--- config.mk ---
export PLATFORM = ihp-sg13g2
export DESIGN_NAME = vga_timing_gen
export DESIGN_NICKNAME = d
export VERILOG_FILES = /design/src/rtl/vga_pkg.sv /design/src/rtl/vga_timing_gen_sync_delay_line.sv /design/src/rtl/vga_timing_gen.sv
export SDC_FILE = /design/constraint.sdc
export NUM_CORES = 1
export LEC_CHECK = 0
export BUFFER_PORTS_ARGS = -buffer_cell sg13g2_buf_4
export CORE_MARGIN = 20
export CORE_UTILIZATION = 55
export DETAILED_ROUTE_END_ITERATION = 10
export GPL_TIMING_DRIVEN = 0
export PLACE_DENSITY = 0.89
export REMOVE_ABC_BUFFERS = 1
export SYNTH_ARGS = -nofsm -noshare
export SYNTH_HDL_FRONTEND = slang
export SYNTH_SLANG_ARGS = --single-unit
--- constraint.sdc ---
create_clock -name clk -period 2.9 [get_ports clk]
set_input_delay 0.58 -clock clk [delete_from_list [all_inputs] [get_ports clk]]
set_output_delay 0.58 -clock clk [all_outputs]
set_load 0.05 [all_outputs]
--- src/rtl/vga_pkg.sv ---
// -----------------------------------------------------------------------------
// vga_pkg
// Shared 640x480@60 Hz timing defaults, the derived line/frame totals, the
// raster counter width, the layout of the sync/valid control bundle and a
// small half-open range helper used by the sync decoders.
// -----------------------------------------------------------------------------
package vga_pkg;

  localparam int CNT_W = 10;

  localparam int H_VISIBLE_DEF = 640;
  localparam int H_FP_DEF      = 16;
  localparam int H_SYNC_DEF    = 96;
  localparam int H_BP_DEF      = 48;
  localparam int V_VISIBLE_DEF = 480;
  localparam int V_FP_DEF      = 10;
  localparam int V_SYNC_DEF    = 2;
  localparam int V_BP_DEF      = 33;

  localparam int H_TOTAL_DEF = H_VISIBLE_DEF + H_FP_DEF + H_SYNC_DEF + H_BP_DEF;
  localparam int V_TOTAL_DEF = V_VISIBLE_DEF + V_FP_DEF + V_SYNC_DEF + V_BP_DEF;

  // Control bits that travel together through the alignment delay line.
  typedef struct packed {
    logic valid;
    logic hsync;
    logic vsync;
  } vga_ctrl_t;

  // Idle state of the delay line: video invalid, both syncs deasserted (high).
  localparam vga_ctrl_t CTRL_RST = '{valid: 1'b0, hsync: 1'b1, vsync: 1'b1};

  // True when lo <= x < hi (unsigned).
  function automatic logic in_range(input logic [CNT_W-1:0] x,
                                    input logic [CNT_W-1:0] lo,
                                    input logic [CNT_W-1:0] hi);
    return (x >= lo) && (x < hi);
  endfunction

endpackage

--- src/rtl/vga_timing_gen_sync_delay_line.sv ---
// -----------------------------------------------------------------------------
// sync_delay_line
// DEPTH-stage shift register that advances only when en is high and holds
// otherwise. Each stage resets to RST_VAL so active-low sync bits come out of
// reset deasserted. DEPTH = 0 degenerates to a plain wire.
// Ports:
//   clk  - system clock
//   rst  - synchronous active-high reset
//   en   - shift enable (one pulse per pixel tick)
//   d    - input word
//   q    - word as it was DEPTH enabled shifts earlier
// -----------------------------------------------------------------------------
module sync_delay_line #(
  parameter int               WIDTH   = 3,
  parameter int               DEPTH   = 2,
  parameter logic [WIDTH-1:0] RST_VAL = '0
) (
  input  logic             clk,
  input  logic             rst,
  input  logic             en,
  input  logic [WIDTH-1:0] d,
  output logic [WIDTH-1:0] q
);

  generate
    if (DEPTH == 0) begin : g_pass
      assign q = d;
    end else begin : g_shift
      logic [WIDTH-1:0] r_stage [DEPTH];

      // Shift chain: stage 0 captures d, later stages take their predecessor.
      always_ff @(posedge clk) begin
        if (rst) begin
          for (int k = 0; k < DEPTH; k++) begin
            r_stage[k] <= RST_VAL;
          end
        end else if (en) begin
          r_stage[0] <= d;
          for (int k = 1; k < DEPTH; k++) begin
            r_stage[k] <= r_stage[k-1];
          end
        end
      end

      assign q = r_stage[DEPTH-1];
    end
  endgenerate

endmodule

--- src/rtl/vga_timing_gen.sv ---
// -----------------------------------------------------------------------------
// vga_timing_gen
// VGA raster timing from the system clock: a pixel-rate enable, horizontal and
// vertical raster counters, active-low syncs decoded from the counters, a
// frame-end pulse, and copies of valid/hsync/vsync delayed by SYNC_DELAY pixel
// ticks to line up with pixel data coming back from the frame-buffer path.
// Ports:
//   clk       - system clock
//   rst       - synchronous active-high reset
//   pix_en    - one-clk pulse per pixel tick
//   h_cnt     - horizontal position 0..H_TOTAL-1
//   v_cnt     - vertical position 0..V_TOTAL-1
//   valid     - inside the visible area
//   hsync     - active-low horizontal sync
//   vsync     - active-low vertical sync
//   frame_end - pulse on the tick that wraps the last pixel of the frame
//   valid_d   - valid delayed by SYNC_DELAY pixel ticks
//   hsync_d   - hsync delayed by SYNC_DELAY pixel ticks
//   vsync_d   - vsync delayed by SYNC_DELAY pixel ticks
// -----------------------------------------------------------------------------
module vga_timing_gen
  import vga_pkg::*;
#(
  parameter int CLK_DIV    = 4,
  parameter int H_VISIBLE  = H_VISIBLE_DEF,
  parameter int H_FP       = H_FP_DEF,
  parameter int H_SYNC     = H_SYNC_DEF,
  parameter int H_BP       = H_BP_DEF,
  parameter int V_VISIBLE  = V_VISIBLE_DEF,
  parameter int V_FP       = V_FP_DEF,
  parameter int V_SYNC     = V_SYNC_DEF,
  parameter int V_BP       = V_BP_DEF,
  parameter int SYNC_DELAY = 2
) (
  input  logic             clk,
  input  logic             rst,
  output logic             pix_en,
  output logic [CNT_W-1:0] h_cnt,
  output logic [CNT_W-1:0] v_cnt,
  output logic             valid,
  output logic             hsync,
  output logic             vsync,
  output logic             frame_end,
  output logic             valid_d,
  output logic             hsync_d,
  output logic             vsync_d
);

  localparam int H_TOTAL = H_VISIBLE + H_FP + H_SYNC + H_BP;
  localparam int V_TOTAL = V_VISIBLE + V_FP + V_SYNC + V_BP;
  localparam int DIV_W   = (CLK_DIV > 1) ? $clog2(CLK_DIV) : 1;

  localparam logic [DIV_W-1:0] DIV_LAST = DIV_W'(CLK_DIV - 1);
  localparam logic [CNT_W-1:0] H_LAST   = CNT_W'(H_TOTAL - 1);
  localparam logic [CNT_W-1:0] V_LAST   = CNT_W'(V_TOTAL - 1);
  localparam logic [CNT_W-1:0] H_VIS_C  = CNT_W'(H_VISIBLE);
  localparam logic [CNT_W-1:0] V_VIS_C  = CNT_W'(V_VISIBLE);
  localparam logic [CNT_W-1:0] HS_START = CNT_W'(H_VISIBLE + H_FP);
  localparam logic [CNT_W-1:0] HS_END   = CNT_W'(H_VISIBLE + H_FP + H_SYNC);
  localparam logic [CNT_W-1:0] VS_START = CNT_W'(V_VISIBLE + V_FP);
  localparam logic [CNT_W-1:0] VS_END   = CNT_W'(V_VISIBLE + V_FP + V_SYNC);

  logic [DIV_W-1:0] r_div_cnt;
  logic [DIV_W-1:0] w_div_next;
  logic             r_pix_en;
  logic [CNT_W-1:0] r_h_cnt;
  logic [CNT_W-1:0] r_v_cnt;
  vga_ctrl_t        w_ctrl;
  vga_ctrl_t        w_ctrl_d;
  logic             w_frame_end;

  // Next divider value; wraps at CLK_DIV-1 (stays 0 when CLK_DIV is 1).
  always_comb begin
    w_div_next = {DIV_W{1'b0}};
    if (r_div_cnt == DIV_LAST) begin
      w_div_next = {DIV_W{1'b0}};
    end else begin
      w_div_next = r_div_cnt + DIV_W'(1);
    end
  end

  // Divider and pixel enable. pix_en is registered from the next divider value
  // so it is high during the cycle in which div_cnt reads CLK_DIV-1.
  always_ff @(posedge clk) begin
    if (rst) begin
      r_div_cnt <= {DIV_W{1'b0}};
      r_pix_en  <= 1'b0;
    end else begin
      r_div_cnt <= w_div_next;
      r_pix_en  <= (w_div_next == DIV_LAST);
    end
  end

  // Raster counters: h advances every pixel tick, v advances on each h wrap.
  always_ff @(posedge clk) begin
    if (rst) begin
      r_h_cnt <= {CNT_W{1'b0}};
      r_v_cnt <= {CNT_W{1'b0}};
    end else if (r_pix_en) begin
      if (r_h_cnt == H_LAST) begin
        r_h_cnt <= {CNT_W{1'b0}};
        if (r_v_cnt == V_LAST) begin
          r_v_cnt <= {CNT_W{1'b0}};
        end else begin
          r_v_cnt <= r_v_cnt + CNT_W'(1);
        end
      end else begin
        r_h_cnt <= r_h_cnt + CNT_W'(1);
      end
    end
  end

  // Visible-area and sync decode straight from the registered counters.
  always_comb begin
    w_ctrl       = CTRL_RST;
    w_ctrl.valid = (r_h_cnt < H_VIS_C) && (r_v_cnt < V_VIS_C);
    w_ctrl.hsync = ~in_range(r_h_cnt, HS_START, HS_END);
    w_ctrl.vsync = ~in_range(r_v_cnt, VS_START, VS_END);
  end

  assign w_frame_end = r_pix_en && (r_h_cnt == H_LAST) && (r_v_cnt == V_LAST);

  sync_delay_line #(
    .WIDTH   ($bits(vga_ctrl_t)),
    .DEPTH   (SYNC_DELAY),
    .RST_VAL (CTRL_RST)
  ) u_delay (
    .clk (clk),
    .rst (rst),
    .en  (r_pix_en),
    .d   (w_ctrl),
    .q   (w_ctrl_d)
  );

  assign pix_en    = r_pix_en;
  assign h_cnt     = r_h_cnt;
  assign v_cnt     = r_v_cnt;
  assign valid     = w_ctrl.valid;
  assign hsync     = w_ctrl.hsync;
  assign vsync     = w_ctrl.vsync;
  assign frame_end = w_frame_end;
  assign valid_d   = w_ctrl_d.valid;
  assign hsync_d   = w_ctrl_d.hsync;
  assign vsync_d   = w_ctrl_d.vsync;

endmodule
==> Word level (Yosys, flattened, before mapping) <==
Memories as Yosys holds them, arrays and structs flattened.
Cells that the tools add are included.
{ "totals": {"register_bits": 23, "ram_bits": 6, "in_bits": 2, "wordCells": 38, "memories": 1} }
{ "op_classes": {"addsub": 3, "magnitude_cmp": 6, "n_eq_ne": 4, "mux": 10, "bitwise": 4, "n_reduce_logical": 6} }
{ "memory_table": {"columns": ["memory", "depth", "width", "rd", "rd_clocked_by_memory_dff", "write_ports", "line", "text"], "rows": [
  ["u_delay.g_shift.r_stage", 2, 3, 2, 0, 2, "vga_timing_gen_sync_delay_line.sv:29", "logic [WIDTH-1:0] r_stage [DEPTH];"]
]} }
{ "ops": {"columns": ["operator", "count"], "rows": [
  ["adder 10 x 1 -> 10 bit, second input constant", 2],
  ["equality test 10 bit, second input constant", 2],
  ["< comparator 10 bit, second input constant", 2],
  ["< comparator 10 x 9 -> 1 bit, second input constant", 2],
  ["2-to-1 mux 10 bit", 2],
  [">= comparator 10 bit, second input constant", 1],
  [">= comparator 10 x 9 -> 1 bit, second input constant", 1],
  ["2-to-1 mux 3 bit", 2],
  ["logical AND 1 bit", 5],
  ["2-to-1 mux 1 bit", 5],
  ["equality test 2 bit, second input constant", 2],
  ["adder 2 x 1 -> 2 bit, second input constant", 1],
  ["2-to-1 mux 2 bit", 1],
  ["inverter 1 bit", 2],
  ["OR 1 bit", 2],
  ["AND reduction 2 bit", 1]
]} }

==> Longest topological paths before layout <==
Gate-level depths: netlist (run 1).
{ "depth": {"word_depth": 4, "mapped_depth": 7, "mapped_depth_nobuf": 5} }

==> Modules after synthesis <==
From an unflattened synthesis (run 1), not the netlist that was laid out.
{ "unflattened": {"hier_cells": 157, "hier_area_um2": 2776.0} }
{ "by_module_without_submodules": {"columns": ["mod", "n_inst", "cells_each", "area_each_um2"], "rows": [
  ["vga_timing_gen", 1, 132, 2269.8],
  ["sync_delay_line", 1, 25, 506.2]
]} }

==> Least setup slack after synthesis (run 1) <==
Ideal clock, no wire load.
{ "synth_path": {"path_kind": "flip-flop to output port", "from": "register r_h_cnt[1] (netlist: h_cnt[1])", "to": "output frame_end", "arrival_ps": 1213, "path_slack_ps": 1107, "stages_incl_launch_ff": 5, "n_path_buf": 1, "cell_sequence": "dfrbpq_1 > nand4_1 > buf_4 > nor4_2 > and4_1"} }
{ "synth_via": {"elab_chain_len": 3} }
{ "synth_lines": {"columns": ["item", "line", "text"], "rows": [
  ["from (decl)", "vga_timing_gen.sv:66", "logic [CNT_W-1:0] r_h_cnt;"],
  ["from (signal assigned)", "vga_timing_gen.sv:97", "r_h_cnt <= {CNT_W{1'b0}};"],
  ["from (signal assigned)", "vga_timing_gen.sv:101", "r_h_cnt <= {CNT_W{1'b0}};"],
  ["from (signal assigned)", "vga_timing_gen.sv:108", "r_h_cnt <= r_h_cnt + CNT_W'(1);"],
  ["equality test 10 bit", "vga_timing_gen.sv:121", "assign w_frame_end = r_pix_en && (r_h_cnt == H_LAST) && (r_v_cnt == V_LAST);"],
  ["logical AND 1 bit (2 in series)", "vga_timing_gen.sv:121", null],
  ["to (decl)", "vga_timing_gen.sv:43", "output logic frame_end,"]
]} }
No other way between the ends.

==> Final worst setup path (run 1) <==
{ "layout_path": {"from": "register r_pix_en (netlist: pix_en)", "to": "output frame_end"} }
{ "layout_via": {"elab_chain_len": 2} }
{ "layout_lines": {"columns": ["item", "line", "text"], "rows": [
  ["from (decl)", "vga_timing_gen.sv:65", "logic r_pix_en;"],
  ["from (signal assigned)", "vga_timing_gen.sv:90", "r_pix_en <= (w_div_next == DIV_LAST);"],
  ["logical AND 1 bit (2 in series)", "vga_timing_gen.sv:121", null]
]} }
No other way between the ends.

==> results of run 1 <==
cells by family (layout without fill, tap and decap cells):
kind of cell | after synthesis | in the layout | share of synthesized area
AOI/OAI and AO/OA | 9 | 9 | 0.0315
xor gates and xnor gates | 19 | 19 | 0.107
buffers and inverters | 10 | 51 | 0.0294
DFF | 29 | 29 | 0.549
muxes | 4 | 4 | 0.0280
other | 1 | 29 | 0.00280
and+or+nand+nor | 72 | 72 | 0.253
layout make-up:
cell class                      instances  area (um2)
Tie cell                               29         210
Fill cell                             186        1080
Timing Repair Buffer                   35         464
Inverter                                4        21.8
Clock buffer                            9        81.6
Sequential cell                        29        1420
Clock inverter                          3        16.3
Multi-Input combinational cell        104        1090
report_power, final:
part / switching (mW) / internal [mW] / total, mW
Clock: 0.0898 / 0.0637 / 0.154
Combinational: 0.0147 / 0.00740 / 0.0221
Sequential: 0.00218 / 0.536 / 0.539
Total: 0.107 / 0.608 / 0.714
sequential cells by signal, summed over array words and instances (netlist names):
signal                   cells
u_delay.g_shift.r_stage      6
v_cnt                       10
pix_en                       1
h_cnt                       10
r_div_cnt                    2
cell usage in the layout (no fill, tap or decap):
cell      instances
o21ai_1           6
nor4_2            1
and3_1            2
xnor2_1          12
and4_1            1
nand3b_1          2
nor2_1           22
and2_1            1
nand4_1           2
nand2b_1          2
tiehi            29
buf_1             6
mux2_1            4
a21oi_1           3
or3_1             1
dfrbpq_1         29
xor2_1            7
or4_1             2
buf_2             9
inv_1             7
or2_1             5
or2_2             1
nor2b_1           2
nand2_1          11
buf_4            29
nand3_1           7
nor4_1            5
nor3_1            5
metrics by stage:
stage / hold WS [ns] / setup slack [ns]
2_1_floorplan: 0.247 / 0.810
3_3_place_gp: 0.260 / 0.760
3_5_place_dp: 0.268 / 0.741
4_1_cts: 0.290 / 0.470
5_1_grt: 0.302 / 0.300
6_report: 0.289 / 0.493
per-layer routing:
metal,global-route usage,vias to the layer above,wire (um)
Metal4,0,0,273
Metal1,-,615,-
Metal2,0.146,531,2270
Metal3,0.0851,50,1910
Metal5,0,-,0
worst min-delay path by stage:
stage / end / cells past startpoint
final: pix_en / 1
after global placement: r_div_cnt[0] / 1
after CTS: pix_en / 1
after detailed placement: r_div_cnt[0] / 1
after global routing: pix_en / 1
after floorplan: r_div_cnt[0] / 1
worst register-to-register path, stage by stage, from the launching register on:
cell,delay (ns)
dfrbpq_1,0.19
buf_1,0.17
nand4_1,0.40
nor4_2,0.44
and4_1,0.25
or2_2,0.11
nor2_1,0.04
==> flow_metrics.py, run 1 <==
metrics = {
    "status": {
        "status": "finished clean",
    },
    "worst_setup_path": {
        "crit_path_max_incr_delay_ns": 0.44,
        "worstSetupEndpointType": "primary output",
        "crit_buf_inv": 2,
        "r2r_start": "pix_en",
        "crit_path_end": "frame_end",
        "worstSetupPathType": "reg -> out",
        "start_kind": "flop",
        "worstPathArrival_ns": 1.83,
        "worst_path_max_delay_cell": "nor4_2",
        "cp_data_required_time_ns": 2.32,
        "critPathMaxFanout": 8,
        "r2r_cells": 6,
        "cp.depth": 5,
        "worstReg2RegEnd": "v_cnt[9]",
        "crit_chain": "buf_1 > nand4_1 > nor4_2 > and4_1 > buf_4",
        "cpLargestDelayFamily": "simple AND/OR/NAND/NOR gates",
        "r2r_slack_ns": 1.17,
        "startpoint": "pix_en",
    },
    "min_path": {
        "min_from": "r_div_cnt[1]",
        "hp-class": "reg -> reg",
    },
    "detailed_routing": {
        "first_iter_violations": 51,
        "drcViolationCount": 0,
        "via_per_inst": 5.62,
        "drt-pass1-iter-count": 4,
        "final_antenna_net_count": 0,
        "vias": 1196,
        "wl_um": 4450,
        "wl_per_cell_um": 20.9,
    },
    "clocking": {
        "cts_buffer_depth": 2,
        "cts_resized": 0,
        "tritoncts": "built",
        "cts_sinks": 29,
        "path_clk_slew_ns": 0.05,
        "root_buffer": "buf_2",
        "cts_buffers": 9,
        "clk_latency_ns": 0.23,
        "cts_setup_buffers": 0,
        "htreeDepth": 3,
        "cts_hold_buf": 0,
    },
    "global_route": {
        "grt_pass1_vias": 1155,
        "grt_pass1_wl_um": 7100,
        "grt_max_degree": 9,
        "grt-ovfl-total": 0,
        "grtUsageTotal": 0.0559,
        "antenna_found_initial": 0,
    },
    "layout": {
        "postLayoutCoreUtil": 0.754,
        "layout-drive-gt1-share": 0.188,
        "areaGrowthSynthToFinish_pct": 27.5,
        "diodes": 0,
        "fin_nets": 214,
        "design_area_mm2": 0.00330,
        "fin_cells": 213,
    },
    "die": {
        "rows": 17,
        "core_area_mm2": 0.00438,
        "start_util": 0.591,
        "die_area_mm2": 0.0118,
        "io_pins": 30,
        "die_width_um": 109,
        "tap_cells": 0,
        "die_h_um": 109,
    },
    "sta": {
        "rsz0062_at_grt": "no",
        "slew_violations": 0,
        "max_slew_margin": 0.834,
        "timing.final.crit_period_ns": 2.41,
        "tns_ns": 0,
        "drv_fanout": 0,
        "hold_viol": 0,
        "setup_violations": 0,
        "tightest_slew_ns": 0.417,
        "fmax_mhz": 416,
        "finalCritPeriodShare": 0.830,
        "fin_skew_ns": 0.00732,
    },
    "power_and_ir_drop": {
        "vdd_drop_max_mv": 1.43,
        "p_leak_nw": 87.2,
        "power_per_cell_area_mw_per_mm2": 216,
        "power.total_mw": 0.714,
    },
    "placed_design": {
        "dp_cells": 201,
        "gp_congestion": 0.515,
        "placed_area_mm2": 0.00320,
        "hpwlAfterDp_um": 3520,
        "portBuffers": 29,
    },
    "yosys": {
        "yosysMostFrequentCell": "dfrbpq_1",
        "yosysWarningCount": 1,
        "synth_top_cell_area_share": 0.549,
        "synth_top_area_cell": "dfrbpq_1",
        "synth.avg_cell_area_um2": 18.0,
        "synth_area_mm2": 0.00259,
        "ys.flop_type": "dfrbpq_1",
        "netlist-cell-type-count": 28,
        "ys_seq_area_frac": 0.549,
        "synth-seq-cells": 29,
        "synth_common_cells": "dfrbpq_1, nor2_1, xnor2_1",
        "synthCells": 144,
        "synth_area_leaders": "dfrbpq_1, xnor2_1, nor2_1",
    },
    "job": {
        "cap_violations": 0,
    },
}
Note: power is estimated with default switching activity, not from simulation.
==> inputs of run 2 (changes only) <==
- ABC_AREA: unset -> 1
- clock period: 2.9 -> 2.5 ns (I/O delays scaled with it)
==> run 2 against run 1 <==
Effect of this change: sequential cell count did not move; setup slack improved by 0.17 ns; routed wire length rose by 3.8%; clock power rose by 18%; sequential power rose by 16%; cell count rose by 16%; critical path depth rose by 2; synthesized area rose by 0.98%; final area rose by 0.82%; critical path type unchanged.
==> flow_metrics.py, run 2 <==
metrics = {
    "worst_setup_path": {
        "startpoint": "pix_en",
        "r2r_start": "pix_en",
        "crit_path_end": "frame_end",
        "start_kind": "flop",
        "worstSetupEndpointType": "primary output",
        "critPathMaxFanout": 6,
        "r2r_slack_ns": 1.16,
        "worstReg2RegEnd": "v_cnt[6]",
        "worstSetupPathType": "reg -> out",
        "worstPathArrival_ns": 1.34,
        "r2r_cells": 9,
        "cp_data_required_time_ns": 2.00,
    },
    "clocking": {
        "cts_sinks": 29,
        "htreeDepth": 3,
        "clk_latency_ns": 0.23,
        "cts_buffer_depth": 2,
        "cts_hold_buf": 0,
        "cts_setup_buffers": 0,
        "cts_buffers": 9,
        "cts_resized": 0,
        "root_buffer": "buf_2",
        "tritoncts": "built",
        "path_clk_slew_ns": 0.05,
    },
    "sta": {
        "fmax_mhz": 544,
        "setup_slack_ns": 0.660,
        "rsz0062_at_grt": "no",
        "drv_fanout": 0,
        "max_slew_margin": 0.905,
        "hold_viol": 0,
        "slew_violations": 0,
        "timing.final.crit_period_ns": 1.84,
        "holdWs_ns": 0.276,
        "finalCritPeriodShare": 0.736,
        "tns_ns": 0,
        "setup_violations": 0,
        "fin_skew_ns": 0.0103,
        "tightest_slew_ns": 0.238,
    },
    "global_route": {
        "grtUsageTotal": 0.0592,
        "grt-ovfl-total": 0,
        "antenna_found_initial": 0,
        "grt_pass1_vias": 1278,
        "grt_max_degree": 9,
        "grt_pass1_wl_um": 7680,
    },
    "layout": {
        "fill_cells": 220,
        "postLayoutCoreUtil": 0.754,
        "design_area_mm2": 0.00333,
        "layout_common_cells": "nor2_1, inv_1, dfrbpq_1, tiehi, buf_4",
        "fin_cells": 248,
        "layout-drive-gt1-share": 0.169,
        "layout_commonest_cell": "nor2_1",
        "fin_nets": 249,
        "diodes": 0,
        "areaGrowthSynthToFinish_pct": 27.3,
    },
    "power_and_ir_drop": {
        "power.total_mw": 0.827,
        "vdd_drop_max_mv": 2.99,
        "power_per_cell_area_mw_per_mm2": 248,
        "p_leak_nw": 81.7,
    },
    "detailed_routing": {
        "wl_um": 4620,
        "drt-pass1-iter-count": 4,
        "drcViolationCount": 0,
        "final_antenna_net_count": 0,
        "vias": 1257,
        "wl_per_cell_um": 18.6,
        "wl_metal3_um": 1970,
        "dr_wl_metal4_um": 143,
        "first_iter_violations": 122,
        "via_per_inst": 5.07,
        "wl_metal2_um": 2480,
    },
    "min_path": {
        "whs_path_depth": 1,
        "min_from": "r_div_cnt[0]",
        "hp-class": "reg -> reg",
    },
    "die": {
        "die_area_mm2": 0.0119,
        "die_h_um": 109,
        "tap_cells": 0,
        "core_area_mm2": 0.00441,
        "start_util": 0.593,
        "io_pins": 30,
        "die_width_um": 109,
        "rows": 17,
    },
    "yosys": {
        "synth_area_mm2": 0.00261,
        "synth-seq-cells": 29,
        "synthCells": 178,
        "yosysMostFrequentCell": "nor2_1",
        "netlist-cell-type-count": 22,
        "synth_common_cells": "nor2_1, inv_1, dfrbpq_1",
        "yosysWarningCount": 1,
        "ys_seq_area_frac": 0.543,
        "synth_top_area_cell": "dfrbpq_1",
        "synth_top_cell_area_share": 0.543,
        "synth.avg_cell_area_um2": 14.7,
        "synth_area_leaders": "dfrbpq_1, nor2_1, inv_1",
        "ys.flop_type": "dfrbpq_1",
    },
    "placed_design": {
        "placed_area_mm2": 0.00323,
        "hpwlAfterDp_um": 3640,
        "portBuffers": 29,
        "dp_slack_ns": 0.908,
        "dp_cells": 236,
        "gp_congestion": 0.530,
    },
    "job": {
        "cap_violations": 0,
    },
    "status": {
        "status": "finished clean",
    },
}
[run 2: changes by cell type after synthesis, sizes merged, moves of 8 or more]
cell	change
inv	+26
nand2	+12
nor2	+12
nor3	+8
xnor2	-11
[run 2: final cells by class]
cell class / instances / area [um2] / share of cell area
clock inverters: 3 / 16.3 / 0.00491
tie cells: 29 / 210 / 0.0632
inverters: 30 / 163 / 0.0491
flip-flops and latches: 29 / 1420 / 0.427
clock buffers: 9 / 81.6 / 0.0245
repair buffers: 33 / 450 / 0.135
multi-input cells: 115 / 985 / 0.296
[run 2: critical path, stage by stage (launching register included)]
cell      delay, ns
dfrbpq_1       0.26
nand2_2        0.09
nor2b_2        0.09
nand3_1        0.16
nor2b_2        0.08
buf_1          0.13
and4_1         0.17
buf_4          0.13
[run 2: logic make-up (layout without fill, tap and decap cells)]
| family | after synthesis | after routing | share of synthesized area |
|---|---|---|---|
| compound gates | 18 | 18 | 0.0645 |
| xor+xnor | 1 | 1 | 0.00555 |
| buf+inv | 33 | 75 | 0.0770 |
| flops | 29 | 29 | 0.543 |
| other cells | 1 | 29 | 0.00278 |
| simple gates | 96 | 96 | 0.307 |
[run 2: worst min-delay path by stage]
| stage | to | slack, ns |
|---|---|---|
| floorplan | r_div_cnt[0] | 0.24 |
| global placement | r_div_cnt[0] | 0.26 |
| detailed placement | r_div_cnt[0] | 0.26 |
| CTS | r_div_cnt[0] | 0.28 |
| global route | r_div_cnt[0] | 0.30 |
| finish | r_div_cnt[0] | 0.28 |
[run 2: per-layer routing]
metal / part of all wire / track usage / vias to the layer above
Metal1: - / - / 695
Metal2: 0.54 / 0.149 / 528
Metal3: 0.43 / 0.0943 / 32
Metal4: 0.031 / 0 / 2
Metal5: 0.0048 / 0 / -
[run 2: where the power goes]
part,total [mW],internal [mW],switching (mW)
Clock,0.181,0.0740,0.107
Combinational,0.0228,0.00639,0.0164
Sequential,0.623,0.620,0.00206
Total,0.827,0.701,0.126
==> inputs of run 3 (changes only) <==
- clock period: 2.5 -> 1.7 ns (I/O delays scaled with it)
==> run 3 against run 2 <==
Effect of this change: global-route usage barely moved; register-to-register slack lost 0.85 ns; sequential share of layout area shrank 0.15 points; clock-buffer cell count did not move; sequential cell count stayed put; sequential power increased by 47%; setup slack got worse by 0.49 ns; worst hold slack worse by 0.015 ns; critical path type unchanged; largest power group unchanged; highest routed layer is now Metal4.
==> flow_metrics.py, run 3 (synthesis results as in run 2) <==
metrics = {
    "layout": {
        "postLayoutCoreUtil": 0.758,
        "diodes": 0,
        "fill_cells": 219,
        "layout_common_cells": "nor2_1, inv_1, tiehi, buf_4, dfrbpq_1",
        "fin_nets": 251,
        "layout-drive-gt1-share": 0.172,
        "areaGrowthSynthToFinish_pct": 27.9,
        "layout_commonest_cell": "nor2_1",
    },
    "detailed_routing": {
        "drcViolationCount": 0,
        "wl_per_cell_um": 18.7,
        "wl_um": 4680,
        "dr_wl_metal4_um": 199,
        "vias": 1267,
        "via_per_inst": 5.07,
        "final_antenna_net_count": 0,
        "first_iter_violations": 113,
        "wl_metal2_um": 2490,
        "drt-pass1-iter-count": 4,
        "wl_metal3_um": 1990,
    },
    "die": {
        "rows": 17,
        "io_pins": 30,
        "die_width_um": 109,
        "die_area_mm2": 0.0119,
        "core_area_mm2": 0.00441,
        "tap_cells": 0,
        "start_util": 0.593,
        "die_h_um": 109,
    },
    "sta": {
        "drv_fanout": 0,
        "rsz0062_at_grt": "no",
        "finalCritPeriodShare": 0.900,
        "fmax_mhz": 653,
        "tightest_slew_ns": 0.239,
        "slew_violations": 0,
        "max_slew_margin": 0.905,
        "hold_viol": 0,
        "setup_slack_ns": 0.170,
        "timing.final.crit_period_ns": 1.53,
        "fin_skew_ns": 0.0115,
        "holdWs_ns": 0.261,
        "tns_ns": 0,
        "setup_violations": 0,
    },
    "global_route": {
        "grt-ovfl-total": 0,
        "grt_pass1_wl_um": 7730,
        "grt_pass1_vias": 1288,
        "antenna_found_initial": 0,
        "grt_max_degree": 9,
        "grtUsageTotal": 0.0595,
    },
    "placed_design": {
        "hpwlAfterDp_um": 3640,
        "dp_slack_ns": 0.268,
        "gp_congestion": 0.530,
        "portBuffers": 29,
    },
    "power_and_ir_drop": {
        "p_clk_frac": 0.220,
        "power_per_cell_area_mw_per_mm2": 364,
        "power.total_mw": 1.22,
        "switchingPower_mw": 0.186,
        "switching_share": 0.153,
        "p_seq_frac": 0.752,
        "vdd_drop_max_mv": 6.36,
        "p_leak_nw": 80.8,
        "cellInternalPower_mw": 1.03,
        "comb_power_share": 0.028,
    },
    "worst_setup_path": {
        "r2r_slack_ns": 0.31,
        "start_kind": "flop",
        "worstSetupEndpointType": "primary output",
        "worstSetupPathType": "reg -> out",
        "r2r_cells": 10,
        "worstPathArrival_ns": 1.19,
        "cp_data_required_time_ns": 1.36,
        "critPathMaxFanout": 6,
    },
    "clocking": {
        "cts_buffer_depth": 2,
        "root_buffer": "buf_2",
        "clk_latency_ns": 0.23,
        "cts_buffers": 9,
        "cts_sinks": 29,
        "htreeDepth": 3,
        "cts_hold_buf": 0,
        "tritoncts": "built",
        "path_clk_slew_ns": 0.06,
    },
    "min_path": {
        "hp-class": "in -> reg",
        "whs_path_depth": 2,
    },
    "status": {
        "status": "finished clean",
    },
    "job": {
        "cap_violations": 0,
    },
}
run 3: worst paths after layout:
kind | start | to
min reg2reg | r_div_cnt[1] | pix_en
max | pix_en | frame_end
max reg2reg | pix_en | v_cnt[6]
min | rst | h_cnt[0]
run 3: cell type report:
cell class                      instances  area (um2)  area share
Clock inverter                          3        16.3     0.00488
Inverter                               30         163      0.0488
Multi-Input combinational cell        115         985       0.295
Timing Repair Buffer                   35         464       0.139
Sequential cell                        29        1420       0.425
Tie cell                               29         210      0.0629
Clock buffer                            9        81.6      0.0244
run 3: power by group through the flow:
stage | registers [mW] | clock network (mW) | logic (mW)
after floorplan | 0.932 | 0 | 0.0173
after global placement | 0.929 | 0 | 0.0304
after detailed placement | 0.929 | 0 | 0.0325
after CTS | 0.915 | 0.276 | 0.0327
after global routing | 0.914 | 0.305 | 0.0385
final | 0.916 | 0.268 | 0.0335
run 3: per-stage QoR:
stage,area [um2],instances
2_1_floorplan,2780,203
3_3_place_gp,3200,232
3_5_place_dp,3230,236
4_1_cts,3330,248
5_1_grt,3340,250
6_report,3340,250
run 3: critical path: stages (launching register included):
cell	delay (ns)
dfrbpq_2	0.23
nand2_2	0.07
nor2b_2	0.09
nand3_1	0.16
nor2b_2	0.10
and4_1	0.17
buf_4	0.13
run 3: repair_timing:
action	in CTS	in global routing
setup buffers	0	3
setup endpoints to repair	1	1
gates resized for setup	1	0
pin swaps	1	1
run 3: metal layers:
| metal | up-vias | GRT usage | share of wire |
|---|---|---|---|
| Metal1 | 699 | - | - |
| Metal2 | 536 | 0.150 | 0.53 |
| Metal3 | 32 | 0.0949 | 0.42 |
| Metal4 | 0 | 0 | 0.043 |
| Metal5 | - | 0 | 0 |
